### config.mk
export PLATFORM = asap7
export DESIGN_NAME = bomb_game_controller_flat
export DESIGN_NICKNAME = d
export VERILOG_FILES = /design/src/rtl/bomb_pkg.sv /design/src/rtl/bomb_game_controller_if.sv /design/src/rtl/strike_counter.sv /design/src/rtl/bomb_game_controller.sv /design/src/flat_wrapper.sv
export SDC_FILE = /design/constraint.sdc
export NUM_CORES = 1
export LEC_CHECK = 0
export BUFFER_PORTS_ARGS = -buffer_cell BUFx4_ASAP7_75t_R
export CAP_MARGIN = 30
export CORE_MARGIN = 2
export CORE_UTILIZATION = 46
export CORNER = BC
export DETAILED_ROUTE_END_ITERATION = 10
export HOLD_SLACK_MARGIN = 15.0
export PLACE_DENSITY_LB_ADDON = 0.2
export REMOVE_ABC_BUFFERS = 1
export SETUP_SLACK_MARGIN = 20.0
export SLEW_MARGIN = 20
export SYNTH_ARGS = -nofsm -noshare
export SYNTH_HDL_FRONTEND = slang
export SYNTH_SLANG_ARGS = --single-unit
### constraint.sdc
# times in ps, capacitances in fF
create_clock -name clk -period 294 [get_ports clk]
set_clock_uncertainty 15 [all_clocks]
set_input_delay 58.8 -clock clk [delete_from_list [all_inputs] [get_ports clk]]
set_output_delay 58.8 -clock clk [all_outputs]
set_load 1 [all_outputs]
### src/rtl/bomb_pkg.sv
// bomb_pkg: shared definitions for the bomb-defusal game.
// The countdown and puzzle modules compare the game_state bus against
// these encodings, so the values are fixed and must not be renumbered.
package bomb_pkg;

  typedef enum logic [7:0] {
    ST_IDLE     = 8'h00,
    ST_ARMED    = 8'h10,
    ST_DEFUSED  = 8'h20,
    ST_EXPLODED = 8'h30
  } game_state_e;

  // Cycles the timeout check stays masked after arming. The countdown
  // reloads to 200 only after it has seen ARMED, so its digits may still
  // read 000 at the start of the round.
  localparam logic [1:0] ARM_GUARD_RELOAD = 2'd2;

endpackage

### src/rtl/bomb_game_controller_if.sv
// bomb_game_controller_if: game-side bus between the controller and the
// start button / puzzles / countdown datapath.
//   start, puzzle_done, strike, value_*   : into the controller
//   game_state, solved_mask, strike_count,
//   defuse_pulse, explode_pulse           : out of the controller
// master = environment side, slave = controller side.
interface bomb_game_controller_if #(
  parameter int NUM_PUZZLES = 4
);
  logic                   start;
  logic [NUM_PUZZLES-1:0] puzzle_done;
  logic [NUM_PUZZLES-1:0] strike;
  logic [3:0]             value_three;
  logic [3:0]             value_two;
  logic [3:0]             value_one;
  logic [7:0]             game_state;
  logic [NUM_PUZZLES-1:0] solved_mask;
  logic [1:0]             strike_count;
  logic                   defuse_pulse;
  logic                   explode_pulse;

  modport master (
    output start, puzzle_done, strike, value_three, value_two, value_one,
    input  game_state, solved_mask, strike_count, defuse_pulse, explode_pulse
  );

  modport slave (
    input  start, puzzle_done, strike, value_three, value_two, value_one,
    output game_state, solved_mask, strike_count, defuse_pulse, explode_pulse
  );
endinterface

### src/rtl/strike_counter.sv
// strike_counter: combinational strike accumulation.
//   strike_i     : strike pulses already masked by the solved flags
//   count_i      : registered strike count
//   count_o      : count plus popcount of strike_i, saturated at MAX_STRIKES
//   strike_out_o : count plus this cycle's strikes reaches MAX_STRIKES
module strike_counter #(
  parameter int NUM_PUZZLES = 4,
  parameter int MAX_STRIKES = 3
) (
  input  logic [NUM_PUZZLES-1:0] strike_i,
  input  logic [1:0]             count_i,
  output logic [1:0]             count_o,
  output logic                   strike_out_o
);
  localparam logic [4:0] MAX_W = 5'(MAX_STRIKES);

  logic [4:0] pop;
  logic [4:0] sum;

  always_comb begin
    pop = '0;
    for (int i = 0; i < NUM_PUZZLES; i++) begin
      pop = pop + {4'b0, strike_i[i]};
    end
    sum          = {3'b0, count_i} + pop;
    strike_out_o = (sum >= MAX_W);
    count_o      = strike_out_o ? MAX_W[1:0] : sum[1:0];
  end
endmodule

### src/rtl/bomb_game_controller.sv
// bomb_game_controller: top-level game sequencer.
//   clk   : 50 MHz system clock
//   reset : asynchronous, active-low
//   bus   : slave side of bomb_game_controller_if (start button, puzzle
//           status/strikes, countdown digits in; game_state bus, solved
//           flags, strike count and entry pulses out). All outputs registered.
module bomb_game_controller
  import bomb_pkg::*;
#(
  parameter int NUM_PUZZLES = 4,
  parameter int MAX_STRIKES = 3
) (
  input  logic                   clk,
  input  logic                   reset,
  bomb_game_controller_if.slave  bus
);
  game_state_e            state_q,   state_d;
  logic [1:0]             guard_q,   guard_d;
  logic [NUM_PUZZLES-1:0] solved_q,  solved_d;
  logic [1:0]             strike_q,  strike_d;
  logic                   defuse_q,  defuse_d;
  logic                   explode_q, explode_d;

  logic [1:0] strike_next;
  logic       strike_out;
  logic       timeout;
  logic       all_solved;

  // Strikes from an already-solved puzzle are not counted.
  strike_counter #(
    .NUM_PUZZLES (NUM_PUZZLES),
    .MAX_STRIKES (MAX_STRIKES)
  ) u_strike_counter (
    .strike_i     (bus.strike & ~solved_q),
    .count_i      (strike_q),
    .count_o      (strike_next),
    .strike_out_o (strike_out)
  );

  assign timeout    = (guard_q == 2'd0) &&
                      ({bus.value_three, bus.value_two, bus.value_one} == 12'h000);
  // A puzzle finishing this very cycle counts towards the defuse.
  assign all_solved = &(solved_q | bus.puzzle_done);

  always_ff @(posedge clk or negedge reset) begin
    if (!reset) begin
      state_q   <= ST_IDLE;
      guard_q   <= '0;
      solved_q  <= '0;
      strike_q  <= '0;
      defuse_q  <= 1'b0;
      explode_q <= 1'b0;
    end else begin
      state_q   <= state_d;
      guard_q   <= guard_d;
      solved_q  <= solved_d;
      strike_q  <= strike_d;
      defuse_q  <= defuse_d;
      explode_q <= explode_d;
    end
  end

  always_comb begin
    state_d = state_q;
    case (state_q)
      ST_IDLE:  if (bus.start) state_d = ST_ARMED;
      // Explosion outranks a simultaneous defuse.
      ST_ARMED: begin
        if (timeout || strike_out) state_d = ST_EXPLODED;
        else if (all_solved)       state_d = ST_DEFUSED;
      end
      ST_DEFUSED, ST_EXPLODED: if (bus.start) state_d = ST_IDLE;
      default:  state_d = ST_IDLE;
    endcase
  end

  always_comb begin
    guard_d  = guard_q;
    solved_d = solved_q;
    strike_d = strike_q;
    case (state_q)
      ST_IDLE: begin
        solved_d = '0;
        strike_d = '0;
        guard_d  = bus.start ? ARM_GUARD_RELOAD : 2'd0;
      end
      ST_ARMED: begin
        if (guard_q != 2'd0) guard_d = guard_q - 2'd1;
        solved_d = solved_q | bus.puzzle_done;
        strike_d = strike_next;
      end
      // Terminal states hold the round's results for display.
      default: ;
    endcase
    defuse_d  = (state_d == ST_DEFUSED)  && (state_q != ST_DEFUSED);
    explode_d = (state_d == ST_EXPLODED) && (state_q != ST_EXPLODED);
  end

  assign bus.game_state    = state_q;
  assign bus.solved_mask   = solved_q;
  assign bus.strike_count  = strike_q;
  assign bus.defuse_pulse  = defuse_q;
  assign bus.explode_pulse = explode_q;
endmodule

### src/flat_wrapper.sv
// flat-port wrapper written by rule: the top's interface ports become plain ports
module bomb_game_controller_flat import bomb_pkg::*;
#(
  parameter int NUM_PUZZLES = 4,
  parameter int MAX_STRIKES = 3
)
  (clk, reset, bus_start, bus_puzzle_done, bus_strike, bus_value_three, bus_value_two, bus_value_one, bus_game_state, bus_solved_mask, bus_strike_count, bus_defuse_pulse, bus_explode_pulse);
  bomb_game_controller_if #(.NUM_PUZZLES(NUM_PUZZLES)) bus_i ();
  input  logic clk;
  input  logic reset;
  input wire logic [$bits(bus_i.start)-1:0] bus_start;
  input wire logic [$bits(bus_i.puzzle_done)-1:0] bus_puzzle_done;
  input wire logic [$bits(bus_i.strike)-1:0] bus_strike;
  input wire logic [$bits(bus_i.value_three)-1:0] bus_value_three;
  input wire logic [$bits(bus_i.value_two)-1:0] bus_value_two;
  input wire logic [$bits(bus_i.value_one)-1:0] bus_value_one;
  output wire logic [$bits(bus_i.game_state)-1:0] bus_game_state;
  output wire logic [$bits(bus_i.solved_mask)-1:0] bus_solved_mask;
  output wire logic [$bits(bus_i.strike_count)-1:0] bus_strike_count;
  output wire logic [$bits(bus_i.defuse_pulse)-1:0] bus_defuse_pulse;
  output wire logic [$bits(bus_i.explode_pulse)-1:0] bus_explode_pulse;
  assign bus_i.start = bus_start;
  assign bus_i.puzzle_done = bus_puzzle_done;
  assign bus_i.strike = bus_strike;
  assign bus_i.value_three = bus_value_three;
  assign bus_i.value_two = bus_value_two;
  assign bus_i.value_one = bus_value_one;
  assign bus_game_state = bus_i.game_state;
  assign bus_solved_mask = bus_i.solved_mask;
  assign bus_strike_count = bus_i.strike_count;
  assign bus_defuse_pulse = bus_i.defuse_pulse;
  assign bus_explode_pulse = bus_i.explode_pulse;
  bomb_game_controller #(.NUM_PUZZLES(NUM_PUZZLES), .MAX_STRIKES(MAX_STRIKES)) u_core (.clk(clk), .reset(reset), .bus(bus_i));
endmodule
### Yosys cells after proc, flatten, opt, wreduce, memory -nomap -nowiden

Index checks and enable logic that the tools add are counted.

| storage, ports and cells | value |
|---|---|
| bits of input ports | 23 |
| memory bits (read-only) | 0 |
| memories kept | 0 |
| flip-flop bits (word level) | 18 |
| memory bits (writable) | 0 |
| logic and storage cells | 46 |
| latch bits | 0 |
| output and inout port bits | 16 |

| cells by class | value |
|---|---|
| reductions and logical operators | 12 |
| mux-type cells | 11 |
| eq/ne operators | 8 |
| shifts and indexed selects | 0 |
| div/mod/pow operators | 0 |
| bitwise logic cells | 3 |
| add/subtract/negate cells | 5 |
| magnitude comparators | 1 |
| multipliers | 0 |

Operator list:

| cell | count |
|---|---|
| 8-bit by 6-bit equality test with 1-bit output, second input constant | 4 |
| 8-bit two-way mux | 4 |
| 8-bit case mux with 3 select lines | 1 |
| 8-bit by 6-bit inequality test with 1-bit output, second input constant | 2 |
| 12-bit logical NOT | 1 |
| 8-bit by 5-bit equality test with 1-bit output, second input constant | 1 |
| 8-bit logical NOT | 1 |
| 2-bit case mux with 2 select lines | 2 |
| 4-bit case mux with 2 select lines | 1 |
| 2-bit two-way mux | 3 |
| 2-bit by 4-bit adder with 5-bit output | 1 |
| 5-bit by 2-bit >= comparator with 1-bit output, second input constant | 1 |
| 3-bit by 1-bit adder with 4-bit output | 1 |
| 4-bit bitwise AND | 1 |
| 4-bit inverter | 1 |
| 4-bit OR | 1 |
| 4-bit AND reduction | 1 |
| 2-bit nonzero test | 2 |
| 2-bit by 1-bit adder with 3-bit output | 1 |
| 1-bit logical AND | 3 |
| 1-bit by 1-bit adder with 2-bit output | 1 |
| 2-bit logical NOT | 1 |
| 2-bit by 1-bit inequality test with 1-bit output, second input constant | 1 |
| 2-bit AND reduction | 1 |
| 3 further kinds | 3 |

### Longest topological paths before layout

Gate-level depths: netlist of run 1.

| depth | value |
|---|---|
| depth after elaboration | 12 |
| gate-level depth with buffers | 7 |
| gate-level depth less buffers | 7 |

### Hierarchy

Synthesis of run 1 repeated with hierarchy kept, for this count alone.

| unflattened totals | value |
|---|---|
| cells, all modules | 83 |
| area, all modules | 10.439 sq um |

By module, submodules not included:

| module | cells each | instances | area each (sq um) |
|---|---|---|---|
| bomb_game_controller | 69 | 1 | 9.142 |
| strike_counter | 14 | 1 | 1.298 |

### Worst setup path after synthesis of run 1

OpenSTA, ideal clock, no wires.

| timing | value |
|---|---|
| path kind | input -> register |
| start | in bus_strike[3] |
| end | reg u_core.state_q[5], in the netlist u_core.bus.game_state[5] |
| arrival time | 251.6 ps |
| library setup time | 14.8 ps |
| setup slack | 12.6 ps |
| cell stages on the path | 7 |
| path through | AND2x2 -> FAx1 -> FAx1 -> INVx1 -> FAx1 -> AO221x1 -> AO221x2 |

| between the ends | value |
|---|---|
| cells in the longest elaborated chain, start to end | 7 |

Ends and longest elaborated chain:

| item | RTL line | RTL |
|---|---|---|
| start: declaration | flat_wrapper.sv:13 | `input wire logic [$bits(bus_i.strike)-1:0] bus_strike;` |
| 4-bit bitwise AND | bomb_game_controller.sv:34 | `.strike_i (bus.strike & ~solved_q),` |
| 3-bit by 1-bit adder with 4-bit output | strike_counter.sv:23 | `pop = pop + {4'b0, strike_i[i]};` |
| 2-bit by 4-bit adder with 5-bit output | strike_counter.sv:25 | `sum = {3'b0, count_i} + pop;` |
| 5-bit by 2-bit >= comparator with 1-bit output | strike_counter.sv:26 | `strike_out_o = (sum >= MAX_W);` |
| 1-bit logical OR | bomb_game_controller.sv:69 | `if (timeout \|\| strike_out) state_d = ST_EXPLODED;` |
| 8-bit two-way mux | bomb_game_controller.sv:69 |  |
| 8-bit case mux with 3 select lines | bomb_game_controller.sv:65 | `case (state_q)` |
| named net u_core.state_d[5] | bomb_game_controller.sv:17 | `game_state_e state_q, state_d;` |
| end signal: assignment | bomb_game_controller.sv:54 | `state_q <= state_d;` |
| end: declaration | bomb_game_controller.sv:17 |  |

The timed path passes the listed nets, and every way through them passes these cells.
A chain may end at the register's enable or synchronous reset.

### Worst setup path after layout of run 1

| timing | value |
|---|---|
| start | reg u_core.solved_q[1], in the netlist u_core.bus.solved_mask[1] |
| end | reg u_core.state_q[5], in the netlist u_core.bus.game_state[5] |

| between the ends | value |
|---|---|
| cells in the longest elaborated chain, start to end | 10 |
| elaborated cells between the ends (all ways) | 13 |
| those cells by class | 4 x add/sub; 1 x order compare; 3 x mux; 3 x bitwise; 2 x reduce/logical |

Ends and longest elaborated chain:

| item | RTL line | RTL |
|---|---|---|
| start: declaration | bomb_game_controller.sv:19 | `logic [NUM_PUZZLES-1:0] solved_q, solved_d;` |
| start signal: assignment | bomb_game_controller.sv:56 | `solved_q <= solved_d;` |
| 4-bit inverter | bomb_game_controller.sv:34 |  |
| 4-bit bitwise AND | bomb_game_controller.sv:34 |  |
| 1-bit by 1-bit adder with 2-bit output | strike_counter.sv:23 |  |
| 2-bit by 1-bit adder with 3-bit output | strike_counter.sv:23 |  |
| 3-bit by 1-bit adder with 4-bit output | strike_counter.sv:23 |  |
| 2-bit by 4-bit adder with 5-bit output | strike_counter.sv:25 |  |
| 5-bit by 2-bit >= comparator with 1-bit output | strike_counter.sv:26 |  |
| 1-bit logical OR | bomb_game_controller.sv:69 |  |
| 8-bit two-way mux * | bomb_game_controller.sv:69 |  |
| 8-bit case mux with 3 select lines * | bomb_game_controller.sv:65 |  |
| named net u_core.state_d[5] | bomb_game_controller.sv:17 |  |

The timed path passes the listed nets; every way through them passes the cells marked *.

==> metrics.md, run 1 <==
| Metric | Value |
|---|---|
| Status | `complete, no violations` |
| Final core occ | `0.7187` |
| Overall routing resource usage | `0.04037` |
| Worst Path Max Fanout | `3` |
| Sequential power share | `0.295` |
| Drt wl/cell | `1.614 um` |
| Internal power | `around 0.28 mW` |
| Drc violations | `0` |
| # setup viols final | `0` |
| FF-to-FF Start | `u_core.bus.solved_mask[1]` |
| Die W | `8.777 um` |
| Reg2reg setup slack | `about 23 ps` |
| Routed wire length | `255 um` |
| Critical path type | `reg -> reg` |
| Placer Congestion | `roughly 0.5` |
| Reg2Reg Depth | `7` |
| Synth warn | `1` |
| Vias in the first global route | `850` |
| Full die area | `77.04 um^2` |
| Yosys cell types | `21` |
| Sink Count | `12` |
| Root buf cell | `BUFx2` |
| Layout Area Growth over Synthesis | `47.63%` |
| FP Rows | `17` |
| Worst-skew pair later-pin latency | `30 ps` |
| Net Sw Power | `0.1640 mW` |
| Most frequent cell after synthesis | `INVx1` |
| I/O Buffers | `32` |
| Asr flop ratio synth | `1.000` |
| Critical R2R Capture | `u_core.bus.game_state[5]` |
| Ys flop type | `DFFASRHQNx1` |
| VDD IR max | `10100 uV` |
| Comb pwr share | `0.592` |
| TritonCTS Buffers | `3` |
| Core Area | `between 20 and 25 um^2` |
| Total Power | `0.4404 mW` |
| FF+latch count, synth | `12` |
| Final ANT Viol Nets | `0` |
| Synthesized area | `10.50 um^2` |
| Setup WS pre-CTS | `-14.41 ps` |
| Layout Cells excl Fill | `158` |
| Period minus WS final | `270.6 ps` |
| Clk pin slew, worst setup/hold paths | `between 15 and 20 ps` |
| Clock power frac | `0.113` |
| Slew margin rel. | `0.8173` |
| Effective utilization at floorplan | `0.4868` |
| Static Leak | `roughly 7.5 nW` |
| Pins Over Slew Limit | `0` |
| Register area share after synthesis | `0.4333` |
| Period Utilization, post-route | `0.9205` |
| Placed cells | `153` |
| Remaining Overflow, GRT | `0` |
| DP HPWL | `roughly 220 um` |
| Peak Freq | `roughly 3700 MHz` |
| Critical Path AT | `between 200 and 300 ps` |
| Vias | `833` |
| Min-delay worst type | `in -> async` |
| DR pass1 iterations | `3` |
| # IOs | `39` |
| Syn Inst Count | `between 70 and 80` |
| MaxCap Viol Count | `0` |
| H-tree depth | `1` |
| Ranking of synthesized cells by area | `DFFASRHQNx1 (43%), AND2x2 (6.7%), INVx1 (6.3%)` |
| Initial drt markers | `5` |
| Final Worst Setup Slack | `23.37 ps` |
| Die H | `8.777 um` |
| Share of the synthesized area in the top cell type | `0.4333` |
| Largest net degree at the start of global routing | `13` |
| Post-synth top cells | `INVx1 (15), DFFASRHQNx1 (12), AND2x2 (8)` |
| Pwr dens | `28420 nW/um^2` |
| CP endpoint kind | `flip-flop` |
| Syn_area_per_cell | `0.1363 um^2` |
| Worst Tran Pin Value | `58.45 ps` |
| Crit path required time | `296 ps` |
| CTS tree | `done` |
| Share of cells above drive strength 1 | `0.4516` |
| Unrepaired setup endpoints after global routing | `yes` |
| Vias per cell | `5.272` |
| Layout Nets | `151` |
| Clock buffer depth | `2` |
| Synth area leader | `DFFASRHQNx1` |
| CP Launch Type | `flip-flop` |
| Buffer count from post-CTS setup fixing | `0` |
| First-pass GRT wire length | `402 um` |
| Sw Ratio | `0.3724` |
| Fin. Hold Viols | `0` |
| ANT cells | `0` |
-- logic make-up after synthesis --
kind of cell | count (synthesis) | synth area share
compound gates | 20 | 0.2264
flops | 12 | 0.4333
simple gates | 17 | 0.1528
fa+ha+maj | 3 | 0.05833
buf+inv | 23 | 0.1208
other cells | 2 | 0.008333
-- worst max-delay path, stage by stage, from the launching register on --
cell	delay [ps]
DFFASRHQNx1	45
AND2x2	21
FAx1	39
FAx1	23
INVx1	14
FAx1	48
AO221x1	30
AO221x2	21
-- state kept, by name (all words and copies together), names as in the netlist --
register                  count
u_core.bus.defuse_pulse       1
u_core.bus.explode_pulse      1
u_core.bus.game_state         2
u_core.bus.solved_mask        4
u_core.bus.strike_count       2
u_core.guard_q                2
-- cells in the final DEF (no fill, tap or decap), drive strengths merged --
cell        n
NAND2       1
INV        16
OR4         3
OA211       4
AOI22       1
BUF        38
NOR3        1
AOI221      2
NOR2        3
AO21        6
AND2        8
AO32        1
AO221       2
TIELO       6
TIEHI      12
FA          3
DFFASRHQN  12
OA21        4
AND3        1
-- stage by stage --
| stage | hold slack (ps) | instance area [um^2] | TNS (ps) |
|---|---|---|---|
| final | 23.47 | 15.50 | 0 |
| after global routing | 23.58 | 15.50 | 0 |
| after CTS | 23.41 | 15.50 | 0 |
| after detailed placement | 36.19 | 15.03 | -38.63 |
| after global placement | 34.79 | 15.03 | -30.19 |
| after floorplan | 26.90 | 10.69 | 0 |
-- metal layers --
layer | global-route usage | vias up | wire, um
M7 | 0 | - | 0
M6 | 0 | 0 | 0
M5 | 0.02836 | 0 | 32
M4 | 0.02007 | 28 | 21
M3 | 0.07916 | 54 | 119
M2 | 0.07110 | 433 | 82
M1 | - | 318 | -
-- power groups by stage --
stage | sequential [mW] | combinational (mW) | clock (mW)
detailed placement | 0.132 | 0.262 | 0
CTS | 0.130 | 0.263 | 0.0507
global route | 0.132 | 0.274 | 0.0524
finish | 0.130 | 0.261 | 0.0499
global placement | 0.131 | 0.259 | 0
floorplan | 0.129 | 0.187 | 0
-- area by class of cell --
cell class | instances | area (um^2)
inverters | 16 | 0.7582
tie cells | 18 | 0.7873
fillers | 133 | 6.065
multi-input cells | 40 | 4.593
flip-flops and latches | 12 | 4.549
clock buffers | 4 | 0.3937
well taps | 34 | 0.9914
repair buffers | 34 | 3.426
-- worst max-delay path by stage --
stage,startpoint,endpoint,cells past startpoint
6_report,u_core.bus.solved_mask[1],u_core.bus.game_state[5],7
5_1_grt,u_core.bus.solved_mask[0],u_core.bus.game_state[5],7
4_1_cts,u_core.bus.solved_mask[0],u_core.bus.game_state[5],7
3_5_place_dp,bus_strike[0],u_core.bus.game_state[5],8
3_3_place_gp,bus_strike[0],u_core.bus.game_state[5],8
2_1_floorplan,bus_strike[3],u_core.bus.game_state[5],7
-- what timing repair did --
| item | in CTS | in global routing |
|---|---|---|
| endpoints found under the setup margin | 3 | 4 |
| hold buffers | 1 | 0 |
| hold endpoints to repair | 12 | 0 |
| pin swaps | 3 | 4 |
| resized for setup | 0 | 0 |
Note: power is estimated with default switching activity, not from simulation.
==> inputs of run 2 (changes only) <==
--- a/config.mk
+++ b/config.mk
@@ -12,7 +12,7 @@
 export CORNER = BC
 export DETAILED_ROUTE_END_ITERATION = 10
 export HOLD_SLACK_MARGIN = 15.0
-export PLACE_DENSITY_LB_ADDON = 0.2
+export PLACE_DENSITY_LB_ADDON = 0.08
 export REMOVE_ABC_BUFFERS = 1
 export SETUP_SLACK_MARGIN = 20.0
 export SLEW_MARGIN = 20
==> metrics.md, run 2 (synthesis results as in run 1) <==
| Metric | Value |
|---|---|
| VDD IR max | `9270 uV (-8.2%)` |
| Core Area | `21.56 um^2 (unchanged)` |
| Root buf cell | `BUFx2` |
| Unrepaired setup endpoints after global routing | `yes` |
| Die H | `8.777 um (unchanged)` |
| Critical path type | `reg -> reg` |
| Slew margin rel. | `0.8172 (about the same)` |
| Worst-skew pair later-pin latency | `30 ps (about the same)` |
| Period Utilization, post-route | `0.9064 (-0.01408)` |
| Placer Congestion | `0.5096 (+1.6%)` |
| Clk pin slew, worst setup/hold paths | `16 ps (-2 ps)` |
| Post-CTS sizing | `0 (unchanged)` |
| # fillers | `130 (-2.3%)` |
| Routed wire length | `254 um (-0.39%)` |
| Sink Count | `12 (unchanged)` |
| Critical Path AT | `279 ps (+7 ps)` |
| Peak Freq | `3752 MHz (+1.6%)` |
| Reg2Reg Depth | `7 (unchanged)` |
| Worst Path Max Fanout | `4 (+1)` |
| Fin. Hold Viols | `0 (unchanged)` |
| FP Rows | `17 (unchanged)` |
| Multi-input logic area | `4.593 um^2 (unchanged)` |
| Drt wl/cell | `1.618 um (+0.24%)` |
| TritonCTS Buffers | `3 (unchanged)` |
| Remaining Overflow, GRT | `0 (unchanged)` |
| Pins Over Slew Limit | `0 (unchanged)` |
| CTS tree | `done` |
| First-pass GRT wire length | `388 um (-3.5%)` |
| Hold Worst Slack | `23.46 ps (-0.01450 ps)` |
| Reg area | `4.549 um^2 (unchanged)` |
| Pwr dens | `27560 nW/um^2 (-3.0%)` |
| Most frequent cells in the layout | `BUFx4 (32), INVx1 (15), DFFASRHQNx1 (12), TIEHIx1 (12), AND2x2 (8)` |
| Effective utilization at floorplan | `0.4868 (unchanged)` |
| H-tree depth | `1 (unchanged)` |
| Largest net degree at the start of global routing | `13 (unchanged)` |
| Max reg flops | `4 (unchanged)` |
| Die W | `8.777 um (unchanged)` |
| Most common cell after layout, fill and taps aside | `BUFx4` |
| TNS Setup | `0 ps (unchanged)` |
| Clock buffer depth | `2 (unchanged)` |
| Min-delay worst type | `in -> async` |
| ANT cells | `0 (unchanged)` |
| Vias per cell | `5.522 (+4.7%)` |
| DR pass1 iterations | `2 (-1)` |
| Layout Area Growth over Synthesis | `45.97%` |
| Layout Nets | `151 (unchanged)` |
| Initial drt markers | `19 (+14)` |
| Drc violations | `0 (unchanged)` |
| I/O Buffers | `32 (unchanged)` |
| CP endpoint kind | `flip-flop` |
| Period minus WS final | `266.5 ps (-4.140 ps)` |
| DP HPWL | `223 um (-0.45%)` |
| Vias in the first global route | `806 (-5.2%)` |
| CP Launch Type | `flip-flop` |
| Static Leak | `7.323 nW (-2.0%)` |
| Overall routing resource usage | `0.04038 (about the same)` |
| M2 layer wirelength in the final routing | `73 um (-11%)` |
| Placed cells | `152 (-0.65%)` |
| Full die area | `77.04 um^2 (unchanged)` |
| M4 Wirelength | `26 um (+24%)` |
| Worst Tran Pin Value | `58.49 ps (+0.03583 ps)` |
| Crit path required time | `307 ps (+11 ps)` |
| Final ANT Viol Nets | `0 (unchanged)` |
| Share of cells above drive strength 1 | `0.4472 (-0.004458)` |
| # setup viols final | `0 (unchanged)` |
| Layout Cells excl Fill | `157 (-0.63%)` |
| Vias | `867 (+4.1%)` |
| Status | `complete, no violations` |
| Routed wl M3 | `115 um (-3.4%)` |
| # IOs | `39 (unchanged)` |
| MaxCap Viol Count | `0 (unchanged)` |
run 2: changes by cell type in the layout (fill, tap and decap cells not counted), sizes merged:
cell and change:
BUF -1
run 2: critical path, stage by stage, from the launching register on:
cell         delay, ps
DFFASRHQNx1         45
AND2x2              20
FAx1                40
FAx1                22
INVx1               15
FAx1                53
AO221x1             30
AO221x2             24
run 2: power breakdown:
part	switching [mW]	internal [mW]	leakage, nW	total (mW)
sequential	0.0284	0.102	1.35	0.130
combinational	0.113	0.146	5.84	0.259
clock	0.0194	0.0138	0.130	0.0332
run 2: metrics by stage:
| step | cell area, um^2 | power (mW) | util | setup WS [ps] |
|---|---|---|---|---|
| floorplan | 10.69 | 0.3160 | - | 12.52 |
| global placement | 14.94 | 0.3867 | 0.6930 | -11.34 |
| detailed placement | 14.94 | 0.3895 | 0.6930 | -13.56 |
| CTS | 15.32 | 0.4263 | 0.7106 | 23.80 |
| global route | 15.32 | 0.4400 | 0.7106 | 19.03 |
| finish | 15.32 | 0.4223 | 0.7106 | 27.51 |
run 2: final timing paths:
kind                       slack [ps]                         to                       from
max                                28   u_core.bus.game_state[5]  u_core.bus.solved_mask[1]
min                                23  u_core.bus.solved_mask[1]                      reset
max reg2reg                        28   u_core.bus.game_state[5]  u_core.bus.solved_mask[1]
min reg2reg                        37          u_core.guard_q[1]          u_core.guard_q[1]
max in group asynchronous         227          u_core.guard_q[0]                      reset
min in group clk                   35          u_core.guard_q[1]                  bus_start
run 2: per-layer routing:
metal	global-route usage	share of wire	vias to the layer above
M7	0	0	-
M4	0.01902	0.10	39
M1	-	-	317
M2	0.06839	0.29	435
M6	0	0	0
M3	0.07677	0.45	74
M5	0.03585	0.15	2
run 2: what timing repair did:
action                     in CTS  in global routing
hold buffers                    1                  0
setup buffers                   1                  0
pin swaps                       3                  6
hold endpoints to repair       12                  0
setup endpoints to repair       5                  4
run 2: area by class of cell:
class,instances,area share
timing repair buffer,34,0.2236
clock buffer,3,0.01427
tap,34,0.06470
tie,18,0.05138
sequential,12,0.2969
inverter,16,0.04948
multi-input combinational,40,0.2997
==> inputs of run 3 (changes only) <==
--- a/config.mk
+++ b/config.mk
@@ -8,7 +8,7 @@
 export BUFFER_PORTS_ARGS = -buffer_cell BUFx4_ASAP7_75t_R
 export CAP_MARGIN = 30
 export CORE_MARGIN = 2
-export CORE_UTILIZATION = 46
+export CORE_UTILIZATION = 41
 export CORNER = BC
 export DETAILED_ROUTE_END_ITERATION = 10
 export HOLD_SLACK_MARGIN = 15.0
==> constraint.sdc (replaced) <==
# times in ps, capacitances in fF
create_clock -name clk -period 220 [get_ports clk]
set_clock_uncertainty 15 [all_clocks]
set_input_delay 44 -clock clk [delete_from_list [all_inputs] [get_ports clk]]
set_output_delay 44 -clock clk [all_outputs]
set_load 1 [all_outputs]
==> metrics.md, run 3 (synthesis results as in run 1) <==
| Metric | Value |
|---|---|
| # setup viols final | `6 (+6)` |
| Layout Nets | `157 (+4.0%)` |
| Most frequent cells in the layout | `BUFx4 (32), INVx1 (15), DFFASRHQNx1 (12), TIEHIx1 (12), AND2x2 (8)` |
| Reg2reg setup slack | `-51 ps (-79 ps)` |
| Critical R2R Capture | `u_core.bus.game_state[5]` |
| Reg2Reg Depth | `7 (unchanged)` |
| Die W | `9.060 um (+3.2%)` |
| FF-to-FF Start | `u_core.bus.solved_mask[0]` |
| Core Area | `24.14 um^2 (+12%)` |
| # IOs | `39 (unchanged)` |
| Status | `finished with violations` |
| Initial drt markers | `23 (+4)` |
| # fillers | `147 (+13%)` |
| Setup WS pre-CTS | `-75.03 ps (-61.47 ps)` |
| I/O Buffers | `32 (unchanged)` |
| Clk pin slew, worst setup/hold paths | `17 ps (about the same)` |
| Pwr dens | `38940 nW/um^2 (+41%)` |
| Worst path most repeated cell | `FAx1` |
| Slowest stage delay, CP | `48 ps (-6 ps)` |
| H-tree depth | `1 (unchanged)` |
| Worst Setup SP | `u_core.bus.solved_mask[0]` |
| Worst-skew pair later-pin latency | `30 ps (about the same)` |
| ANT cells | `0 (unchanged)` |
| Fin. Hold Viols | `0 (unchanged)` |
| Drc violations | `0 (unchanged)` |
| Full die area | `82.08 um^2 (+6.6%)` |
| Period Utilization, post-route | `1.232 (+0.3260)` |
| MaxCap Viol Count | `0 (unchanged)` |
| Vias per cell | `5.247 (-5.0%)` |
| Final core occ | `0.6655 (-0.04516)` |
| TNS Setup | `-251.8 ps (-251.8 ps)` |
| Final ANT Viol Nets | `0 (unchanged)` |
| Reg area | `4.549 um^2 (unchanged)` |
| Pins Over Slew Limit | `0 (unchanged)` |
| Die H | `9.060 um (+3.2%)` |
| TritonCTS Buffers | `3 (unchanged)` |
| Drt wl/cell | `1.524 um (-5.8%)` |
| CP top delay family | `adder cells` |
| FP Rows | `18 (+1)` |
| DR pass1 iterations | `3 (+1)` |
| Placer Congestion | `0.5042 (-1.1%)` |
| Min-delay worst type | `in -> reg` |
| CP Buf/Inv Count | `1 (unchanged)` |
| Min-delay src | `bus_start` |
| CP Cell Sequence | `AND2x2, FAx1, FAx1, INVx1, FAx1, AO221x1, AO221x2` |
| Layout Area Growth over Synthesis | `53.05%` |
| DP HPWL | `226.8 um (+1.7%)` |
| CP endpoint kind | `flip-flop` |
| Buffer count from post-CTS setup fixing | `0 (-1)` |
| Clock buffer depth | `2 (unchanged)` |
| Period minus WS final | `271.1 ps (+4.652 ps)` |
| Worst Tran Pin Value | `53.15 ps (-5.334 ps)` |
| Sink Count | `12 (unchanged)` |
| Max reg flops | `4 (unchanged)` |
| Share of cells above drive strength 1 | `0.4769 (+0.02977)` |
| Unrepaired setup endpoints after global routing | `yes` |
| WHS Endpoint | `u_core.guard_q[1]` |
| Area post-placement | `15.53 um^2 (+3.9%)` |
| Routed wire length | `253 um (-0.39%)` |
| Vias | `871 (+0.46%)` |
| Fin area | `16.07 um^2 (+4.9%)` |
| Most common cell after layout, fill and taps aside | `BUFx4` |
| VDD IR max | `13340 uV (+44%)` |
| Multi-input logic area | `4.593 um^2 (unchanged)` |
| Root buf cell | `BUFx2` |
| Worst Path Max Fanout | `3 (-1)` |
| Overall routing resource usage | `0.03936 (-0.001019)` |
| Post-CTS sizing | `0 (unchanged)` |
| CTS tree | `done` |
| Failing checks | `setup timing` |
| Slowest cell on the critical path | `FAx1` |
| Critical Path AT | `274 ps (-6 ps)` |
| Remaining Overflow, GRT | `0 (unchanged)` |
| Largest net degree at the start of global routing | `13 (unchanged)` |
| Final Worst Setup Slack | `-51.15 ps (-78.65 ps)` |
| Critical path type | `reg -> reg` |
| Vias in the first global route | `892 (+11%)` |
| Worst Hold Path Cells | `2` |
| CP Launch Type | `flip-flop` |
| Effective utilization at floorplan | `0.4348 (-0.05202)` |
| First-pass GRT wire length | `402 um (+3.6%)` |
| Crit path required time | `223 ps (-84 ps)` |
| Static Leak | `7.840 nW (+7.1%)` |
| Peak Freq | `3688 MHz (-1.7%)` |
| Slew margin rel. | `0.8339 (+0.01667)` |
-- run 3: through the flow --
| step | hold WS [ps] | std cells | total power, mW |
|---|---|---|---|
| floorplan | 12.10 | 86 | 0.4223 |
| global placement | 35.23 | 160 | 0.5612 |
| detailed placement | 35.09 | 160 | 0.5631 |
| CTS | 18.84 | 166 | 0.6283 |
| global route | 17.92 | 166 | 0.6497 |
| finish | 19.33 | 166 | 0.6257 |
-- run 3: worst max-delay path by stage --
stage                                          end  slack, ps  cells past startpoint
after floorplan           u_core.bus.game_state[5]        -56                      7
after global placement    u_core.bus.game_state[5]        -71                      8
after detailed placement  u_core.bus.game_state[5]        -75                      8
after CTS                 u_core.bus.game_state[5]        -51                      7
after global routing      u_core.bus.game_state[5]        -61                      7
final                     u_core.bus.game_state[5]        -51                      7
-- run 3: repair_timing --
| item | 4_1_cts | 5_1_grt |
|---|---|---|
| cloned | 0 | 0 |
| endpoints found under the hold margin | 12 | 0 |
| hold buffers | 2 | 0 |
| setup endpoints to repair | 6 | 6 |
| pin swaps | 4 | 4 |
-- run 3: routing by layer --
metal	wire length, um	up-vias	part of all wire	track usage
M7	0	-	0	0
M6	0	0	0	0
M5	34	0	0.13	0.02531
M4	25	30	0.099	0.02701
M3	117	63	0.46	0.07781
M2	74	448	0.29	0.06415
M1	-	330	-	-
-- run 3: power by group --
group / switching [mW] / internal [mW]
logic: 0.163 / 0.225
clock network: 0.0282 / 0.0386
registers: 0.0348 / 0.136
-- run 3: final cells by class --
| cell class | instances | share of cell area |
|---|---|---|
| repair buffers | 40 | 0.2450 |
| flip-flops and latches | 12 | 0.2831 |
| multi-input cells | 40 | 0.2858 |
| inverters | 16 | 0.04719 |
| well taps | 36 | 0.06534 |
| clock buffers | 4 | 0.02450 |
| tie cells | 18 | 0.04900 |
-- run 3: worst register-to-register path, stage by stage (launching register included) --
cell,delay [ps]
DFFASRHQNx1,45
AND2x2,22
FAx1,42
FAx1,23
INVx1,14
FAx1,48
AO221x1,30
AO221x2,21
